<file path="src/rtl/mem_access_stage.sv">
// Memory-access pipeline stage between execute and writeback.
//
// state | meaning
// ------+---------------------------------------------------------------
// IDLE  | accepting ops; non-memory ops retire on the next edge
// REQ   | memory request presented, waiting for mem_gnt
// RESP  | load granted, waiting for mem_rvalid
//
// Memory ops are captured into a small set of latches on acceptance so the
// request fields stay stable while upstream is stalled.  All MA outputs are
// registers and all memory-side outputs are decodes of state and latches,
// so no input reaches an output combinationally.
module mem_access_stage #(
    parameter int                DATA_W    = 16,
    parameter int                ADDR_W    = 16,
    parameter int                REG_IDX_W = 5,
    parameter int                CTRL_W    = 4,
    parameter logic [CTRL_W-1:0] LOAD_OP   = 4'b1100,
    parameter logic [CTRL_W-1:0] STORE_OP  = 4'b1110
) (
    input  logic                 clk,
    input  logic                 reset,

    input  logic                 ex_valid,
    input  logic [CTRL_W-1:0]    control_ex,
    input  logic [DATA_W-1:0]    result_ex,
    input  logic [DATA_W-1:0]    reg_data_ex,
    input  logic [REG_IDX_W-1:0] dest_reg_index_ex,
    input  logic                 dest_reg_write_en_ex,
    output logic                 stall_ma,

    output logic                 mem_req,
    output logic                 mem_we,
    output logic [ADDR_W-1:0]    mem_addr,
    output logic [DATA_W-1:0]    mem_wdata,
    input  logic                 mem_gnt,
    input  logic                 mem_rvalid,
    input  logic [DATA_W-1:0]    mem_rdata,

    output logic                 ma_valid,
    output logic [CTRL_W-1:0]    control_ma,
    output logic [DATA_W-1:0]    result_ma,
    output logic [DATA_W-1:0]    data_ma,
    output logic [REG_IDX_W-1:0] dest_reg_index_ma,
    output logic                 dest_reg_write_en_ma
);

    typedef enum logic [1:0] {
        ST_IDLE = 2'd0,
        ST_REQ  = 2'd1,
        ST_RESP = 2'd2
    } state_e;

    state_e                 state_q, state_d;

    logic [CTRL_W-1:0]      lat_ctrl_q,  lat_ctrl_d;
    logic [DATA_W-1:0]      lat_res_q,   lat_res_d;
    logic [DATA_W-1:0]      lat_wdata_q, lat_wdata_d;
    logic [REG_IDX_W-1:0]   lat_dest_q,  lat_dest_d;
    logic                   lat_dwe_q,   lat_dwe_d;

    logic                   ma_valid_q,  ma_valid_d;
    logic [CTRL_W-1:0]      ctrl_ma_q,   ctrl_ma_d;
    logic [DATA_W-1:0]      res_ma_q,    res_ma_d;
    logic [DATA_W-1:0]      data_ma_q,   data_ma_d;
    logic [REG_IDX_W-1:0]   dest_ma_q,   dest_ma_d;
    logic                   dwe_ma_q,    dwe_ma_d;

    logic                   ex_is_mem;
    logic                   lat_is_store;

    assign ex_is_mem    = (control_ex == LOAD_OP) || (control_ex == STORE_OP);
    assign lat_is_store = (lat_ctrl_q == STORE_OP);

    // State, latches and MA result registers
    always_ff @(posedge clk or posedge reset) begin
        if (reset) begin
            state_q     <= ST_IDLE;
            lat_ctrl_q  <= '0;
            lat_res_q   <= '0;
            lat_wdata_q <= '0;
            lat_dest_q  <= '0;
            lat_dwe_q   <= 1'b0;
            ma_valid_q  <= 1'b0;
            ctrl_ma_q   <= '0;
            res_ma_q    <= '0;
            data_ma_q   <= '0;
            dest_ma_q   <= '0;
            dwe_ma_q    <= 1'b0;
        end else begin
            state_q     <= state_d;
            lat_ctrl_q  <= lat_ctrl_d;
            lat_res_q   <= lat_res_d;
            lat_wdata_q <= lat_wdata_d;
            lat_dest_q  <= lat_dest_d;
            lat_dwe_q   <= lat_dwe_d;
            ma_valid_q  <= ma_valid_d;
            ctrl_ma_q   <= ctrl_ma_d;
            res_ma_q    <= res_ma_d;
            data_ma_q   <= data_ma_d;
            dest_ma_q   <= dest_ma_d;
            dwe_ma_q    <= dwe_ma_d;
        end
    end

    // Next state, latch capture and retire logic
    always_comb begin
        state_d     = state_q;
        lat_ctrl_d  = lat_ctrl_q;
        lat_res_d   = lat_res_q;
        lat_wdata_d = lat_wdata_q;
        lat_dest_d  = lat_dest_q;
        lat_dwe_d   = lat_dwe_q;
        // valid and write enable default to a bubble; payload fields hold
        ma_valid_d  = 1'b0;
        dwe_ma_d    = 1'b0;
        ctrl_ma_d   = ctrl_ma_q;
        res_ma_d    = res_ma_q;
        data_ma_d   = data_ma_q;
        dest_ma_d   = dest_ma_q;

        unique case (state_q)
            ST_IDLE: begin
                if (ex_valid) begin
                    if (ex_is_mem) begin
                        lat_ctrl_d  = control_ex;
                        lat_res_d   = result_ex;
                        lat_wdata_d = reg_data_ex;
                        lat_dest_d  = dest_reg_index_ex;
                        lat_dwe_d   = dest_reg_write_en_ex;
                        state_d     = ST_REQ;
                    end else begin
                        ma_valid_d  = 1'b1;
                        ctrl_ma_d   = control_ex;
                        res_ma_d    = result_ex;
                        data_ma_d   = '0;
                        dest_ma_d   = dest_reg_index_ex;
                        dwe_ma_d    = dest_reg_write_en_ex;
                    end
                end
            end
            ST_REQ: begin
                // rvalid arriving with gnt is not a response to this request
                if (mem_gnt) begin
                    if (lat_is_store) begin
                        ma_valid_d = 1'b1;
                        ctrl_ma_d  = lat_ctrl_q;
                        res_ma_d   = lat_res_q;
                        data_ma_d  = '0;
                        dest_ma_d  = lat_dest_q;
                        dwe_ma_d   = lat_dwe_q;
                        state_d    = ST_IDLE;
                    end else begin
                        state_d    = ST_RESP;
                    end
                end
            end
            ST_RESP: begin
                if (mem_rvalid) begin
                    ma_valid_d = 1'b1;
                    ctrl_ma_d  = lat_ctrl_q;
                    res_ma_d   = lat_res_q;
                    data_ma_d  = mem_rdata;
                    dest_ma_d  = lat_dest_q;
                    dwe_ma_d   = lat_dwe_q;
                    state_d    = ST_IDLE;
                end
            end
            default: begin
                state_d = ST_IDLE;
            end
        endcase
    end

    assign stall_ma  = (state_q != ST_IDLE);
    assign mem_req   = (state_q == ST_REQ);
    assign mem_we    = (state_q == ST_REQ) && lat_is_store;
    assign mem_addr  = lat_res_q[ADDR_W-1:0];
    assign mem_wdata = lat_is_store ? lat_wdata_q : '0;

    assign ma_valid             = ma_valid_q;
    assign control_ma           = ctrl_ma_q;
    assign result_ma            = res_ma_q;
    assign data_ma              = data_ma_q;
    assign dest_reg_index_ma    = dest_ma_q;
    assign dest_reg_write_en_ma = dwe_ma_q;

endmodule

</file>
<file path="config.mk">
export PLATFORM = ihp-sg13g2
export DESIGN_NAME = mem_access_stage
export DESIGN_NICKNAME = d
export VERILOG_FILES = /design/src/rtl/mem_access_stage.sv
export SDC_FILE = /design/constraint.sdc
export NUM_CORES = 1
export LEC_CHECK = 0
export BUFFER_PORTS_ARGS = -buffer_cell sg13g2_buf_2
export CELL_PAD_IN_SITES_DETAIL_PLACEMENT = 2
export CELL_PAD_IN_SITES_GLOBAL_PLACEMENT = 2
export CORE_MARGIN = 20
export CORE_UTILIZATION = 39
export DETAILED_ROUTE_END_ITERATION = 12
export PLACE_DENSITY = 0.95
export SLEW_MARGIN = 30
export SYNTH_ARGS = -nofsm -noshare
export SYNTH_HDL_FRONTEND = slang
export SYNTH_SLANG_ARGS = --single-unit
</file>
<file path="constraint.sdc">
create_clock -name clk -period 3.3 [get_ports clk]
set_input_delay 0.33 -clock clk [delete_from_list [all_inputs] [get_ports clk]]
set_output_delay 0.33 -clock clk [all_outputs]
set_load 0.03 [all_outputs]
</file>
# ---- Yosys cells after proc, flatten, opt, wreduce, memory -nomap -nowiden
# Cells that the tools add are included.
dict set report word_totals {
  ff_bits 87
  inputBits 63
  out_inout_bits 78
}
dict set report op_classes {
  eq_ne 11
  n_mux 43
  n_reduce_logical 8
}
# cell n
set ops {}
lappend ops {{16-bit 2-to-1 mux} 11}
lappend ops {{16-bit one-hot mux with 3 select lines} 2}
lappend ops {{5-bit 2-to-1 mux} 5}
lappend ops {{4-bit 2-to-1 mux} 5}
lappend ops {{5-bit one-hot mux with 3 select lines} 1}
lappend ops {{4-bit equality test (second input constant)} 3}
lappend ops {{4-bit one-hot mux with 3 select lines} 1}
lappend ops {{1-bit 2-to-1 mux} 10}
lappend ops {{2-bit 2-to-1 mux} 5}
lappend ops {{2-bit inequality test (second input constant)} 4}
lappend ops {{1-bit one-hot mux with 3 select lines} 2}
lappend ops {{2-bit one-hot mux with 3 select lines} 1}
lappend ops {{6-bit AND reduction} 1}
lappend ops {{2-bit by 1-bit inequality test with 1-bit output (second input constant)} 2}
lappend ops {{4-bit AND reduction} 1}
lappend ops {{3-bit AND reduction} 1}
lappend ops {{3-bit nonzero test} 1}
lappend ops {{2-bit by 1-bit equality test with 1-bit output (second input constant)} 1}
lappend ops {{2-bit equality test (second input constant)} 1}
lappend ops {{2-bit zero test} 1}
lappend ops {{2-bit nonzero test} 1}
lappend ops {{1-bit logical AND} 1}
lappend ops {{1-bit logical OR} 1}

# ---- Logic depth before layout (Yosys ltp)
dict set report depth {
  ltp_word 5
  mapped_depth 8
}

# ---- Worst setup path after synthesis
# OpenSTA, ideal clock, no wires.
dict set report synth_timing {
  kind {input -> register}
  start {input port control_ex[0]}
  end {register ctrl_ma_q[0] (netlist: control_ma[0])}
  t_arrival_ps 1043
  required_time_ps 3178
  slack_ps 2134
  path_stages 7
  n_path_buf 2
  path_cell_list {nand3b_1 nand2b_1 and3_1 o21ai_1 buf_8 buf_16 mux2_1}
}
dict set report synth_between {
  elab_chain_cells 4
  elab_cells_between_ends 8
  cone_classes {eq/ne: 3; mux: 3; reduce/logical: 2}
}
# element line
set synth_lines {}
lappend synth_lines {{start: declaration} 25} ;# input logic [CTRL_W-1:0] control_ex,
lappend synth_lines {{4-bit equality test} 72} ;# assign ex_is_mem = (control_ex == LOAD_OP) || (control_ex == STORE_OP);
lappend synth_lines {{1-bit logical OR} 72}
lappend synth_lines {{2-bit inequality test (no line)} n/a}
lappend synth_lines {{6-bit AND reduction (no line)} n/a}
lappend synth_lines {{end signal: assignment} 98} ;# ctrl_ma_q <= ctrl_ma_d;
lappend synth_lines {{end: declaration} 63} ;# logic [CTRL_W-1:0] ctrl_ma_q, ctrl_ma_d;
# Several ways; a longest one is shown, not always the timed one. The select of a mux whose other input is x is not followed.
# A chain may end at the register's enable or synchronous reset.

# ---- Worst setup path after layout
dict set report layout_timing {
  start {register state_q[1]}
  end {register res_ma_q[6] (netlist: result_ma[6])}
}
dict set report layout_between {
  elab_chain_cells 3
  elab_cells_between_ends 11
  cone_classes {eq/ne: 7; mux: 1; reduce/logical: 3}
}
# element line
set layout_lines {}
lappend layout_lines {{start: declaration} 54} ;# state_e state_q, state_d;
lappend layout_lines {{start signal: assignment} 91} ;# state_q <= state_d;
lappend layout_lines {{2-bit equality test, or another cell as far along} 122} ;# unique case (state_q)
lappend layout_lines {{2-bit inequality test (no line), or another cell as far along} n/a}
lappend layout_lines {{6-bit AND reduction (no line)} n/a}
lappend layout_lines {{end signal: assignment} 99} ;# res_ma_q <= res_ma_d;
lappend layout_lines {{end: declaration} 64} ;# logic [DATA_W-1:0] res_ma_q, res_ma_d;
# Several ways; a longest one is shown, not always the timed one.

==> insert_results.sql <==
INSERT INTO impl_metrics (metric_group, metric, value, unit) VALUES
('status', 'outcome', 'finished with violations', ''),
('status', 'failed_checks', 'max-fanout violations', ''),
('drt', 'route.detailed.wl_per_inst', '35.4', 'um'),
('hold_path', 'worst_hold_path_depth', '3', ''),
('drt', 'drtPass1Iterations', '4', ''),
('worst_setup_path', 'regToRegEndpoint', 'result_ma[6]', ''),
('drt', 'via_count_of_the_routed_design', '2676', ''),
('worst_setup_path', 'wp_data_required', '3520', 'ps'),
('sta', 'timing.slew.headroom', '0.788', ''),
('worst_setup_path', 'critPathMaxFanout', '8', ''),
('floorplan', 'row_count', '34', ''),
('floorplan', 'tap-cell-count', '0', ''),
('cts', 'worst_setup_hold_path_clk_slew', '40', 'ps'),
('global_routing', 'antenna_found_initial', '0', ''),
('placed_design', 'post-dp-hpwl', '13.0', 'mm'),
('yosys', 'synthCells', '273', ''),
('floorplan', 'io_pins', '141', ''),
('drt', 'drt_iter0_drc', '79', ''),
('floorplan', 'core-area', '17200', 'um^2'),
('yosys', 'post_synthesis_mean_instance_area', '25.8', 'um^2'),
('yosys', 'postSynth.topFlopCell', 'sg13g2_dfrbpq_1', ''),
('cts', 'tritoncts', 'built', ''),
('pwr', 'static_leakage', '584', 'nW'),
('pwr', 'internal_power', '0.00240', 'W'),
('sta', 'report.final.slew_viol_count', '0', ''),
('cts', 'clock_tree.buffer_depth', '2', ''),
('pwr', 'worst_ir_drop_vdd', '11.1', 'mV'),
('pwr', 'net-switching-power', '0.000740', 'W'),
('pwr', 'p_comb_frac', '0.217', ''),
('cts', 'library_cell_used_as_clock_root_buffer', 'sg13g2_buf_4', ''),
('cts', 'worst_skew_pair.late_latency', '330', 'ps'),
('yosys', 'yosysUniqueCellTypes', '25', ''),
('drt', 'via_per_inst', '5.88', ''),
('worst_setup_path', 'worst_ep_arrival_time', '2030', 'ps'),
('worst_setup_path', 'ff2ff_setup_slack', '1490', 'ps'),
('sta', 'post-route-min-period', '1810', 'ps'),
('drt', 'route.antenna.remaining_nets', '0', ''),
('worst_setup_path', 'r2r-start', 'state_q[1]', ''),
('cts', 'h-tree-depth', '4', ''),
('pwr', 'clock_power_share', '0.208', ''),
('floorplan', 'fp.dieW', '174', 'um'),
('yosys', 'netlist.top_cell.by_area', 'sg13g2_dfrbpq_1', ''),
('floorplan', 'initial_utilization', '0.410', ''),
('finish', 'syn_to_final_growth', '23.1', '%'),
('global_routing', 'gr-total-overflow', '0', ''),
('yosys', 'yosys_register_bits', '87', ''),
('yosys', 'netlist_top_cells_count', 'sg13g2_mux2_1, sg13g2_dfrbpq_1, sg13g2_and2_1, sg13g2_buf_2, sg13g2_inv_1', ''),
('finish', 'diodes_inserted', '0', ''),
('hold_path', 'min_to', 'lat_dwe_q', ''),
('sta', 'skew', '3.82', 'ps'),
('pwr', 'share_seq_of_total_power', '0.576', ''),
('yosys', 'ys_top_cells_by_area', 'sg13g2_dfrbpq_1, sg13g2_mux2_1, sg13g2_and2_1', ''),
('sta', 'finalSetupViolations', '0', ''),
('finish', 'finish.instance_area', '8680', 'um^2'),
('placed_design', 'placed_cell_area', '8240', 'um^2'),
('placed_design', 'buffer_ports.inserted', '140', ''),
('global_routing', 'gr-usage-all-layers', '0.0720', ''),
('yosys', 'seq_total_area_yosys', '0.604', ''),
('pwr', 'power_density', '362', 'nW/um^2'),
('placed_design', 'gpl.final_weighted_congestion', '0.569', ''),
('sta', 'min_period_over_period', '0.548', ''),
('sta', 'report.final.hold_viol_count', '0', ''),
('cts', 'numClockSinks', '87', ''),
('sta', 'fanout_violations', '1', ''),
('cts', 'postCtsHoldBufs', '0', ''),
('hold_path', 'min_path_type', 'in -> reg', ''),
('sta', 'clock.fmax', '553', 'MHz'),
('yosys', 'syn_area', '7050', 'um^2'),
('job', 'maxCapViolCount', '0', ''),
('drt', 'route.detailed.drc', '0', ''),
('cts', 'cts_resized', '0', '');
-- worst max path at each step --
| stage | from | to | depth (start not counted) |
|---|---|---|---|
| after global routing | state_q[1] | result_ma[9] | 6 |
| after global placement | state_q[1] | result_ma[3] | 6 |
| final | state_q[1] | result_ma[6] | 6 |
| after floorplan | reset | control_ma[0] | 1 |
| after CTS | state_q[1] | result_ma[6] | 6 |
| after detailed placement | control_ex[0] | result_ma[6] | 8 |
-- power groups by stage --
| stage | sequential [W] | clock (W) | combinational, W |
|---|---|---|---|
| after floorplan | 0.00194 | 0 | 0.000336 |
| after global placement | 0.00182 | 0 | 0.000673 |
| after detailed placement | 0.00183 | 0 | 0.000693 |
| after CTS | 0.00182 | 0.000668 | 0.000696 |
| after global routing | 0.00183 | 0.000706 | 0.000729 |
| final | 0.00181 | 0.000653 | 0.000681 |
-- stage by stage --
| stage | power, W | cells | setup slack [ps] | util |
|---|---|---|---|---|
| after CTS | 0.00318 | 455 | 1420 | 0.504 |
| after global routing | 0.00327 | 455 | 1310 | 0.504 |
| after detailed placement | 0.00252 | 429 | 1390 | 0.479 |
| after global placement | 0.00249 | 429 | 1490 | 0.479 |
| final | 0.00314 | 455 | 1490 | 0.504 |
| after floorplan | 0.00228 | 273 | 1260 | - |
-- per-layer routing --
layer / global-route usage / wire length (um) / vias to the layer above
Metal4: 0 / 51 / 0
Metal3: 0.111 / 7050 / 10
Metal2: 0.186 / 9020 / 1295
Metal1: - / - / 1371
Metal5: 0 / 0 / -
-- state kept, by name (all words and copies together) (netlist names) --
signal,flops
state_q,2
dest_reg_write_en_ma,1
control_ma,4
lat_ctrl_q,4
dest_reg_index_ma,5
result_ma,16
lat_wdata_q,16
mem_addr,16
lat_dest_q,5
lat_dwe_q,1
ma_valid,1
data_ma,16
-- placed cells by master, fill, tap and decap left out, types with 2 or more instances in the layout --
master and instances:
sg13g2_nand2b_1 4, sg13g2_buf_8 16, sg13g2_o21ai_1 5, sg13g2_and2_1 32, sg13g2_nand2_1 3, sg13g2_buf_1 32
sg13g2_buf_2 140, sg13g2_dfrbpq_1 87, sg13g2_nor2_1 3, sg13g2_inv_1 15, sg13g2_buf_4 2, sg13g2_or2_1 2
sg13g2_mux2_1 103
-- critical path, cell delays in order, from the launching register on --
cell and delay [ps]:
sg13g2_dfrbpq_1 210, sg13g2_nor2b_1 130, sg13g2_nor2_1 430, sg13g2_buf_1 300
sg13g2_buf_1 270, sg13g2_mux2_1 220, sg13g2_mux2_1 120
-- cell type report --
class,count,area (um^2)
Sequential cell,87,4260
Multi-Input combinational cell,162,2410
Clock buffer,17,392
Timing Repair Buffer,173,1520
Clock inverter,9,49.0
Fill cell,1033,8530
Inverter,7,43.5
-- logic make-up after synthesis --
group,count (synthesis),synth area share
mux,103,0.265
flops,87,0.604
simple gates,52,0.0682
buf+inv,24,0.0530
compound gates,7,0.00926
Note: power is estimated with default switching activity, not from simulation.
